File: src/rtl/elink_trig_tx.sv
// Triplicated trigger e-link transmitter: a word FIFO feeds three isolated
// 14-bit framing shift registers that are serialized MSB-first.

module elink_trig_lane #(
   parameter logic [11:0] IDLE_WORD  = 12'h000,
   parameter logic [11:0] INJECT_XOR = 12'hFFF
) (
   input  logic        clk,
   input  logic        rst_n,
   input  logic        load,
   input  logic        data_sel,
   input  logic [11:0] word,
   input  logic        inject,
   output logic        lane
);
   logic [13:0] sr;
   logic [1:0]  hdr;
   logic [11:0] payload;

   // Each lane builds its own frame so an upset in one lane cannot reach another.
   always_comb begin
      hdr     = data_sel ? 2'b10 : 2'b01;
      payload = data_sel ? word : IDLE_WORD;
      if (inject) payload = payload ^ INJECT_XOR;
   end

   always_ff @(posedge clk or negedge rst_n) begin
      if (!rst_n)    sr <= '0;
      else if (load) sr <= {hdr, payload};
      else           sr <= {sr[12:0], 1'b0};
   end

   assign lane = sr[13];
endmodule

module elink_trig_tx #(
   parameter int          DEPTH      = 4,
   parameter logic [11:0] IDLE_WORD  = 12'h000,
   parameter logic [11:0] INJECT_XOR = 12'hFFF
) (
   input  logic        clk,
   input  logic        rst_n,
   input  logic [11:0] din,
   input  logic        din_valid,
   output logic        din_ready,
   input  logic [2:0]  inject,
   output logic        elink1,
   output logic        elink2,
   output logic        elink3,
   output logic        frame_start,
   output logic [15:0] frames_sent
);
   localparam int             AW       = $clog2(DEPTH);
   localparam logic [AW:0]    OCC_FULL = (AW+1)'(DEPTH);
   localparam logic [3:0]     LAST_BIT = 4'd13;

   logic [DEPTH-1:0][11:0] mem;
   logic [AW-1:0]          wr_ptr, rd_ptr;
   logic [AW:0]            occ;
   logic [3:0]             cnt;
   logic [15:0]            frames_cnt;
   logic                   load, full, empty, push, pop;
   logic [2:0]             lanes;

   assign load      = (cnt == 4'd0);
   assign full      = (occ == OCC_FULL);
   assign empty     = (occ == '0);
   assign din_ready = !full;
   assign push      = din_valid && !full;
   assign pop       = load && !empty;

   always_ff @(posedge clk) begin
      if (push) mem[wr_ptr] <= din;
   end

   always_ff @(posedge clk or negedge rst_n) begin
      if (!rst_n) begin
         wr_ptr <= '0;
         rd_ptr <= '0;
         occ    <= '0;
      end else begin
         if (push) wr_ptr <= wr_ptr + AW'(1);
         if (pop)  rd_ptr <= rd_ptr + AW'(1);
         case ({push, pop})
            2'b10:   occ <= occ + (AW+1)'(1);
            2'b01:   occ <= occ - (AW+1)'(1);
            default: occ <= occ;
         endcase
      end
   end

   // Free-running bit counter; the frame boundary never waits for data.
   always_ff @(posedge clk or negedge rst_n) begin
      if (!rst_n) begin
         cnt         <= '0;
         frame_start <= 1'b0;
         frames_cnt  <= '0;
      end else begin
         cnt         <= (cnt == LAST_BIT) ? 4'd0 : cnt + 4'd1;
         frame_start <= load;
         if (pop) frames_cnt <= frames_cnt + 16'd1;
      end
   end

   assign frames_sent = frames_cnt;

   for (genvar g = 0; g < 3; g++) begin : g_lane
      elink_trig_lane #(
         .IDLE_WORD  (IDLE_WORD),
         .INJECT_XOR (INJECT_XOR)
      ) u_lane (
         .clk      (clk),
         .rst_n    (rst_n),
         .load     (load),
         .data_sel (!empty),
         .word     (mem[rd_ptr]),
         .inject   (inject[g]),
         .lane     (lanes[g])
      );
   end

   assign elink1 = lanes[0];
   assign elink2 = lanes[1];
   assign elink3 = lanes[2];
endmodule
File: config.mk
export PLATFORM = ihp-sg13g2
export DESIGN_NAME = elink_trig_tx
export DESIGN_NICKNAME = d
export VERILOG_FILES = /design/src/rtl/elink_trig_tx.sv
export SDC_FILE = /design/constraint.sdc
export NUM_CORES = 1
export LEC_CHECK = 0
export BUFFER_PORTS_ARGS = -buffer_cell sg13g2_buf_2
export CAP_MARGIN = 20
export CORE_AREA = 22 22 172 145
export CTS_CLUSTER_DIAMETER = 40
export CTS_CLUSTER_SIZE = 4
export DETAILED_ROUTE_END_ITERATION = 8
export DIE_AREA = 0 0 194 167
export GPL_TIMING_DRIVEN = 1
export HOLD_SLACK_MARGIN = 0.08
export MAX_ROUTING_LAYER = Metal4
export PLACE_DENSITY = 0.78
export SLEW_MARGIN = 10
export SYNTH_ARGS = -nofsm -noshare
export SYNTH_HDL_FRONTEND = slang
export SYNTH_SLANG_ARGS = --single-unit
File: constraint.sdc
create_clock -name clk -period 2.3 [get_ports clk]
set_input_delay 0.46 -clock clk [delete_from_list [all_inputs] [get_ports clk]]
set_output_delay 0.46 -clock clk [all_outputs]
set_load 0.005 [all_outputs]
==> impl_metrics.tcl, run 1 <==
set metrics [dict create \
    powerDensity_mw_per_mm2 720.2 \
    layout.nets 582 \
    grt_max_degree 17 \
    relSlewSlack 0.8580 \
    grt_antenna_before_repair 0 \
    synthCells 423 \
    syn-mean-instance-area_um2 22.87 \
    required_ns 2.53 \
    p_leak_uw 0.4955 \
    ys_seq_elements 118 \
    p_comb_frac 0.189 \
    critPathArrivalTime_ns 1.71 \
    nFillCells 796 \
    viasPerCell 5.893 \
    fin_crit_ns 1.483 \
    internal_power_uw 6736 \
    maxCapViolations 0 \
    place_hpwl_um 10620 \
    r2r-end "g_lane[1].u_lane.sr[6]" \
    cts_max_level 5 \
    clkSinkCount 118 \
    finalHoldViolations 0 \
    yosys.area.top_type "dfrbpq_1" \
    die_width_um 194 \
    crit_type "register to register" \
    cp-end-kind "register" \
    crit_top_cell "buf_1" \
    drive_gt1_frac 0.1731 \
    vias 3371 \
    cp_slowest_cell "dfrbpq_1" \
    clk_pin_slew_ns 0.02 \
    grt_pass1_wl_um 24230 \
    drt_iter0_drc 172 \
    min_period_over_period 0.6446 \
    status "complete, but fails checks" \
    violations "fanout limit" \
    io_buffers 38 \
    drv_fanout 1 \
    hold_path_class "register to register" \
    power.switching_uw 1785 \
    drc_errors 0 \
    endpoint "g_lane[1].u_lane.sr[6]" \
    cts_setup_buffers 0 \
    grt_pass1_vias 3672 \
    slew_viol_final 0 \
    timing.setup.tns_ns 0 \
    fin_skew_ns 0.006476 \
    root_buffer "buf_8" \
    critical_path.max_stage_delay_ns 0.23 \
    vdd_ir_drop_max_uv 7247 \
    synth_cell_types 31 \
    sequentialPowerShare 0.474 \
    cts_hold_buf 0 \
    cts_resized 0 \
    ios 39 \
    placementRows 32 \
    setup_viol 0 \
    switching_share 0.2095 \
    cts_buffers 49 \
    syn_area_mm2 0.009673 \
    ant_nets 0 \
    yosys_warnings 1 \
    start_kind "register" \
    max_freq_mhz 674.5 \
    worstMarginPinSlew_ns 0.3559 \
    layout_common_cells "dfrbpq_1 (118), nand2_1 (55), mux2_1 (49), tiehi (48), buf_2 (42)" \
    tapCellCount 0 \
    critPathMaxFanout 8 \
    gp_congestion 0.5819 \
    syn2layout_area_growth_pct 22.34 \
    die_area_mm2 0.03240 \
    crit_chain "or4_1, buf_1, buf_1, buf_1, buf_1, nand2_1, o21ai_1" \
    rsz0062_at_grt "no" \
    reg2reg_depth 7 \
    ys_seq_area_frac 0.5976 \
    reg2reg_slack_ns 0.82 \
    setup.worst_path.start "cnt[2]" \
    grt.total_usage 0.08986 \
    first_pass_iters 4 \
    yosysTopAreaCellShare 0.5976 \
    ctsLongestPathBuffers 3 \
    routed_wl_um 15410 \
    die_h_um 167 \
    diodes 0 \
    rr_startpoint "cnt[2]" \
    tritoncts "built" \
    ys_top_cells_by_area "dfrbpq_1 (60%), mux2_1 (9.2%), xor2_1 (6.0%)" \
    detail_route.wl_per_cell_um 26.95 \
    final_common_cell "dfrbpq_1" \
    initial_core_util 0.5340 \
    overflow 0 \
    dpl_worst_slack_ns 0.7124 \
    clkPwrFrac 0.338 \
    clk_latency_ns 0.36 \
    coreArea_mm2 0.01812 \
    fin_ws_ns 0.8174 \
]
cell usage after synthesis (all sizes together):
cell type	instances
mux2	49
nand2	55
nand3b	1
nor2	9
and4	2
nand3	6
mux4	12
a221oi	1
xnor2	17
a21oi	7
buf	31
tiehi	1
nor2b	2
nand4	6
a21o	5
nor3	6
dfrbpq	118
or4	1
and2	3
inv	10
or3	1
xor2	40
nand2b	1
o21ai	39
flip-flops by register name (all words and copies together), names as in the netlist:
signal            flops
frames_sent          16
wr_ptr                2
mem                  48
frame_start           1
rd_ptr                2
cnt                   4
occ                   3
g_lane.u_lane.sr     42
routing by layer:
layer,vias up,global-route usage,wire [um]
Metal1,1793,-,-
Metal2,1536,0.1633,8588
Metal3,42,0.1029,6644
Metal4,0,0,180
Metal5,-,-,0
power groups by stage:
stage | clock network (uW) | registers, uW | logic, uW
5_1_grt | 3010 | 4100 | 1730
4_1_cts | 2890 | 4050 | 1610
2_1_floorplan | 0 | 3930 | 1400
3_5_place_dp | 0 | 4060 | 1590
6_report | 2880 | 4040 | 1610
3_3_place_gp | 0 | 4040 | 1550
critical path: cells and delay by family (launching register included):
family	cells	cell delay (ns)
simple gates	2	0.29
buf+inv	4	0.77
compound gates	1	0.05
flops	1	0.23
area by class of cell:
cell class,instances,area (um^2),share of cell area
clock buffer,49,1504,0.1271
multi-input combinational,263,3473,0.2935
timing repair buffer,74,613.3,0.05182
sequential,118,5781,0.4885
tie,48,348.4,0.02944
inverter,10,59.88,0.005060
clock inverter,10,54.43,0.004600
worst min path at each step:
stage                                      start                 endpoint  cells past startpoint
after floorplan           g_lane[0].u_lane.sr[9]  g_lane[0].u_lane.sr[10]                      2
after global placement    g_lane[0].u_lane.sr[6]   g_lane[0].u_lane.sr[7]                      2
after detailed placement  g_lane[2].u_lane.sr[0]   g_lane[2].u_lane.sr[1]                      2
after CTS                 g_lane[0].u_lane.sr[8]   g_lane[0].u_lane.sr[9]                      2
after global routing      g_lane[2].u_lane.sr[8]   g_lane[2].u_lane.sr[9]                      2
final                     g_lane[1].u_lane.sr[8]   g_lane[1].u_lane.sr[9]                      2
per-stage QoR:
stage	hold WS [ns]	total power, uW	instances	instance area, um^2	utilization
final	0.2687	8522	572	11830	0.6532
after global routing	0.2842	8839	572	11830	0.6532
after CTS	0.2666	8550	572	11830	0.6532
after detailed placement	0.2642	5653	513	10270	0.5672
after global placement	0.2578	5591	513	10270	0.5672
after floorplan	0.2527	5329	470	10010	-
cells by family after synthesis:
family                    share of synthesized area
DFF                                          0.5976
buffers and inverters                       0.04258
xor gates and xnor gates                    0.08554
and+or+nand+nor                             0.08254
muxes                                        0.1392
other                                     0.0007503
AOI/OAI and AO/OA                           0.05177
Note: power is estimated with default switching activity, not from simulation.
==> run 2: changes to the inputs <==
- CORE_AREA: 22 22 172 145 -> 22 22 175 147
- DIE_AREA: 0 0 194 167 -> 0 0 197 169
- clock period: 2.3 -> 1.2 ns (I/O delays scaled with it)
==> run 2 against run 1 <==
Effect of this change: the run still ends with fanout limit unresolved; flip-flop and latch count unchanged; clock-buffer cell count is the same; largest cell class unchanged; cell area grew 4.4%; die area rose by 2.8%; critical path depth shrank 1; combinational power grew 120%.
==> impl_metrics.tcl, run 2 (synthesis results as in run 1) <==
set metrics [dict create \
    detail_route.wl_per_cell_um 25.47 \
    fin_skew_ns 0.01185 \
    grt_max_degree 17 \
    final_core_util 0.6692 \
    die_h_um 169 \
    coreArea_mm2 0.01846 \
    fin_crit_ns 1.153 \
    clk_pin_slew_ns 0.02 \
    place_hpwl_um 11130 \
    vdd_ir_drop_max_uv 21320 \
    drc_errors 0 \
    max_freq_mhz 867.4 \
    relSlewSlack 0.9146 \
    violations "fanout limit" \
    seq_area_mm2 0.005786 \
    tapCellCount 0 \
    overflow 0 \
    setup.worst_path.start "cnt[3]" \
    gp_congestion 0.5942 \
    grt.total_usage 0.08967 \
    powerDensity_mw_per_mm2 1349 \
    cts_max_level 5 \
    finalHoldViolations 0 \
    start_kind "register" \
    rsz0062_at_grt "yes" \
    largest_reg_flops 48 \
    tritoncts "built" \
    diodes 0 \
    vias 3515 \
    crit_type "register to register" \
    setup_viol 0 \
    reg2reg_slack_ns 0.05 \
    p_leak_uw 0.5001 \
    dp_cells 545 \
    layout_common_cells "dfrbpq_1 (115), buf_2 (56), nand2_1 (54), mux2_1 (49), buf_1 (49)" \
    slew_viol_final 0 \
    placementRows 32 \
    routed_wl_um 15720 \
    status "complete, but fails checks" \
    grt_pass1_vias 3768 \
    syn2layout_area_growth_pct 27.74 \
    ios 39 \
    clk_latency_ns 0.37 \
    drv_fanout 1 \
    drt_iter0_drc 122 \
    die_width_um 197 \
    maxCapViolations 0 \
    clkSinkCount 118 \
    io_buffers 38 \
    top_register "mem" \
    ctsLongestPathBuffers 3 \
    post_dp_cell_area_mm2 0.01058 \
    cts_buffers 49 \
    viasPerCell 5.697 \
    grt_pass1_wl_um 24620 \
    root_buffer "buf_8" \
    multi_input_area_mm2 0.003487 \
    required_ns 1.44 \
    nFillCells 772 \
    critPathMaxFanout 5 \
    hold_path_class "input pin to register" \
    ant_nets 0 \
    fin_cells 617 \
    layout.nets 627 \
    min_period_over_period 0.9608 \
    die_area_mm2 0.03329 \
    drive_gt1_frac 0.2139 \
    worstMarginPinSlew_ns 0.2142 \
    design_area_mm2 0.01236 \
    initial_core_util 0.5239 \
    critPathArrivalTime_ns 1.39 \
    grt_antenna_before_repair 0 \
    min-delay-start "din[2]" \
    rr_startpoint "cnt[3]" \
    first_pass_iters 4 \
    final_common_cell "dfrbpq_1" \
    cp-end-kind "register" \
]
run 2: cell types whose count changed in the layout (fill, tap and decap cells not counted), sizes merged:
cell	change
buf	+43
dlygate4sd3	+2
run 2: final timing paths:
kind                                           to  depth (start not counted)
max                                        occ[0]                          6
max reg2reg                                occ[0]                          6
min reg2reg                g_lane[2].u_lane.sr[1]                          2
max in group asynchronous         frames_sent[11]                          4
min                                       mem[14]                          2
min in group asynchronous          frames_sent[5]                          2
run 2: layer usage:
| layer | up-vias | track usage | routed length (um) |
|---|---|---|---|
| Metal1 | 1880 | - | - |
| Metal2 | 1566 | 0.1634 | 8641 |
| Metal3 | 69 | 0.1019 | 6682 |
| Metal4 | 0 | 0 | 394 |
| Metal5 | - | - | 0 |
run 2: what timing repair did:
action | 4_1_cts | 5_1_grt
pin swaps | 3 | 5
gates resized for setup | 3 | 19
setup buffers | 1 | 10
endpoints found under the setup margin | 5 | 41
hold buffers | 2 | 0
endpoints found under the hold margin | 4 | 0
run 2: power breakdown:
group,internal [uW],switching (uW)
sequential,7200,435
clock,3970,1560
combinational,1990,1520
total,13200,3510
run 2: final cells by class:
class | instances | share of cell area
sequential | 118 | 0.4683
multi-input combinational | 263 | 0.2822
timing repair buffer | 119 | 0.09031
inverter | 10 | 0.004846
clock buffer | 49 | 0.1217
clock inverter | 10 | 0.004405
tie | 48 | 0.02819
run 2: critical path, cell delays in order, from the launching register on:
cell and delay [ns]:
dfrbpq_2 0.20, or4_1 0.26, inv_4 0.05, and2_2 0.15
buf_8 0.10, xnor2_1 0.13, xnor2_1 0.13
run 2: metrics by stage:
step	worst slack, ns	total power, uW	hold WS (ns)	setup TNS [ns]
3_3_place_gp	-0.01857	11010	0.2555	-0.01857
6_report	0.04706	16670	0.09689	0
5_1_grt	-0.03857	17310	0.08251	-0.09925
2_1_floorplan	0.1392	10210	0.2527	0
4_1_cts	0.001957	16710	0.08226	0
3_5_place_dp	-0.004721	11150	0.2603	-0.004721
==> run 3: changes to the inputs <==
- REMOVE_ABC_BUFFERS: unset -> 1
==> run 3 against run 2 <==
Effect of this change: the run still ends with fanout limit unresolved; final cell count is 1.8% lower; hold slack better by 0.0035 ns; flip-flop and latch count stayed put; die area stayed put; worst setup slack worse by 0.028 ns; highest routed layer unchanged; sequential share of layout area is 0.30 points higher; clock power hardly changed; largest power group unchanged.
==> impl_metrics.tcl, run 3 (synthesis results as in run 1) <==
set metrics [dict create \
    place_hpwl_um 11010 \
    rr_startpoint "cnt[0]" \
    reg2reg_slack_ns 0.02 \
    tritoncts "built" \
    reg2reg_depth 6 \
    clkSinkCount 118 \
    maxCapViolations 0 \
    critical_path.max_stage_delay_ns 0.27 \
    root_buffer "buf_8" \
    final_common_cell "dfrbpq_1" \
    max_freq_mhz 847.1 \
    totalPowerFinal_uw 16520 \
    r2r-end "frames_sent[4]" \
    cpLargestDelayFamily "simple AND/OR/NAND/NOR gates" \
    critPathMaxFanout 5 \
    drv_fanout 1 \
    layout.nets 616 \
    path_buf_inv 2 \
    grt_pass1_vias 3781 \
    clk_latency_ns 0.37 \
    detail_route.wl_per_cell_um 26.37 \
    viasPerCell 5.817 \
    top_register "mem" \
    die_width_um 197 \
    vias 3525 \
    initial_core_util 0.5239 \
    cts_max_level 5 \
    relSlewSlack 0.9029 \
    cp_slowest_cell "or4_1" \
    min_period_over_period 0.9838 \
    drt_iter0_drc 142 \
    drc_errors 0 \
    ios 39 \
    crit_type "register to register" \
    critPathArrivalTime_ns 1.41 \
    ant_nets 0 \
    placementRows 32 \
    finalHoldViolations 0 \
    slew_viol_final 0 \
    largest_reg_flops 48 \
    cp.depth 6 \
    routed_wl_um 15980 \
    hold_path_class "input pin to register" \
    syn2layout_area_growth_pct 26.82 \
    grt.total_usage 0.09233 \
    design_area_mm2 0.01227 \
    grt_max_degree 17 \
    min_path_cells 2 \
    status "complete, but fails checks" \
    cp-end-kind "register" \
    fin_skew_ns 0.01145 \
    io_buffers 38 \
    first_pass_iters 4 \
    violations "fanout limit" \
    required_ns 1.43 \
    post_dp_cell_area_mm2 0.01053 \
    final_core_util 0.6644 \
    layout_common_cells "dfrbpq_1 (118), buf_2 (60), nand2_1 (54), mux2_1 (49), tiehi (48)" \
    powerDensity_mw_per_mm2 1347 \
    cts_buffers 49 \
    coreArea_mm2 0.01846 \
    setup_viol 0 \
    fin_crit_ns 1.181 \
    ctsLongestPathBuffers 3 \
    die_h_um 169 \
    tapCellCount 0 \
    p_leak_uw 0.4947 \
    gp_congestion 0.5882 \
    grt_pass1_wl_um 25500 \
    vdd_ir_drop_max_uv 38050 \
    drive_gt1_frac 0.2063 \
    worstMarginPinSlew_ns 0.2435 \
    grt_antenna_before_repair 0 \
    start_kind "register" \
    diodes 0 \
    setup.worst_path.start "cnt[0]" \
    die_area_mm2 0.03329 \
    cts_setup_buffers 0 \
    crit_chain "or4_1, inv_4, nand4_1, buf_2, nor2_1, xnor2_1" \
    overflow 0 \
    endpoint "frames_sent[4]" \
    clk_pin_slew_ns 0.02 \
]
==> run 3: through the flow <==
stage / hold slack (ns) / setup TNS (ns) / setup slack, ns / cells
after floorplan: 0.2527 / -20.01 / -0.5135 / 439
after global placement: 0.2573 / 0 / 0.05269 / 538
after detailed placement: 0.2604 / 0 / 0.003167 / 538
after CTS: 0.08130 / 0 / 0.01241 / 603
after global routing: 0.08033 / -0.006821 / -0.005865 / 606
final: 0.1004 / 0 / 0.01945 / 606
==> run 3: timing repair <==
action                                  4_1_cts  5_1_grt
hold endpoints to repair                     13        5
cloned                                        0        0
pin swaps                                     0        1
resized for setup                             3        9
hold buffers                                  6        3
endpoints found under the setup margin       13       18
==> run 3: worst min-delay path by stage <==
stage,startpoint,slack (ns),end
after floorplan,g_lane[0].u_lane.sr[9],0.25,g_lane[0].u_lane.sr[10]
after global placement,g_lane[0].u_lane.sr[10],0.26,g_lane[0].u_lane.sr[11]
after detailed placement,g_lane[1].u_lane.sr[8],0.26,g_lane[1].u_lane.sr[9]
after CTS,din[2],0.08,mem[2]
after global routing,din[9],0.08,mem[21]
final,din[6],0.10,mem[18]
==> run 3: layer usage <==
layer   wire length (um)  vias to the layer above  global-route usage
Metal1                 -                     1858                   -
Metal3              6705                       52              0.1018
Metal5                 0                        -                   -
Metal2              8979                     1615              0.1723
Metal4               294                        0                   0
==> run 3: worst reg2reg max path: stages, from the launching register on <==
cell and delay, ns:
dfrbpq_1 0.21, or4_1 0.27, inv_4 0.06, nand4_1 0.14, buf_2 0.16, nor2_1 0.10
xnor2_1 0.11
==> run 3: where the power goes <==
group | switching (uW) | total, uW | internal, uW
Combinational | 1440 | 3330 | 1890
Clock | 1560 | 5530 | 3970
Sequential | 473 | 7670 | 7190
==> run 3: cell type report <==
cell class	count	area, um^2
inverters	10	59.88
repair buffers	108	1038
multi-input cells	263	3482
clock buffers	49	1504
clock inverters	10	54.43
flip-flops and latches	118	5781
tie cells	48	348.4
fillers	819	6196
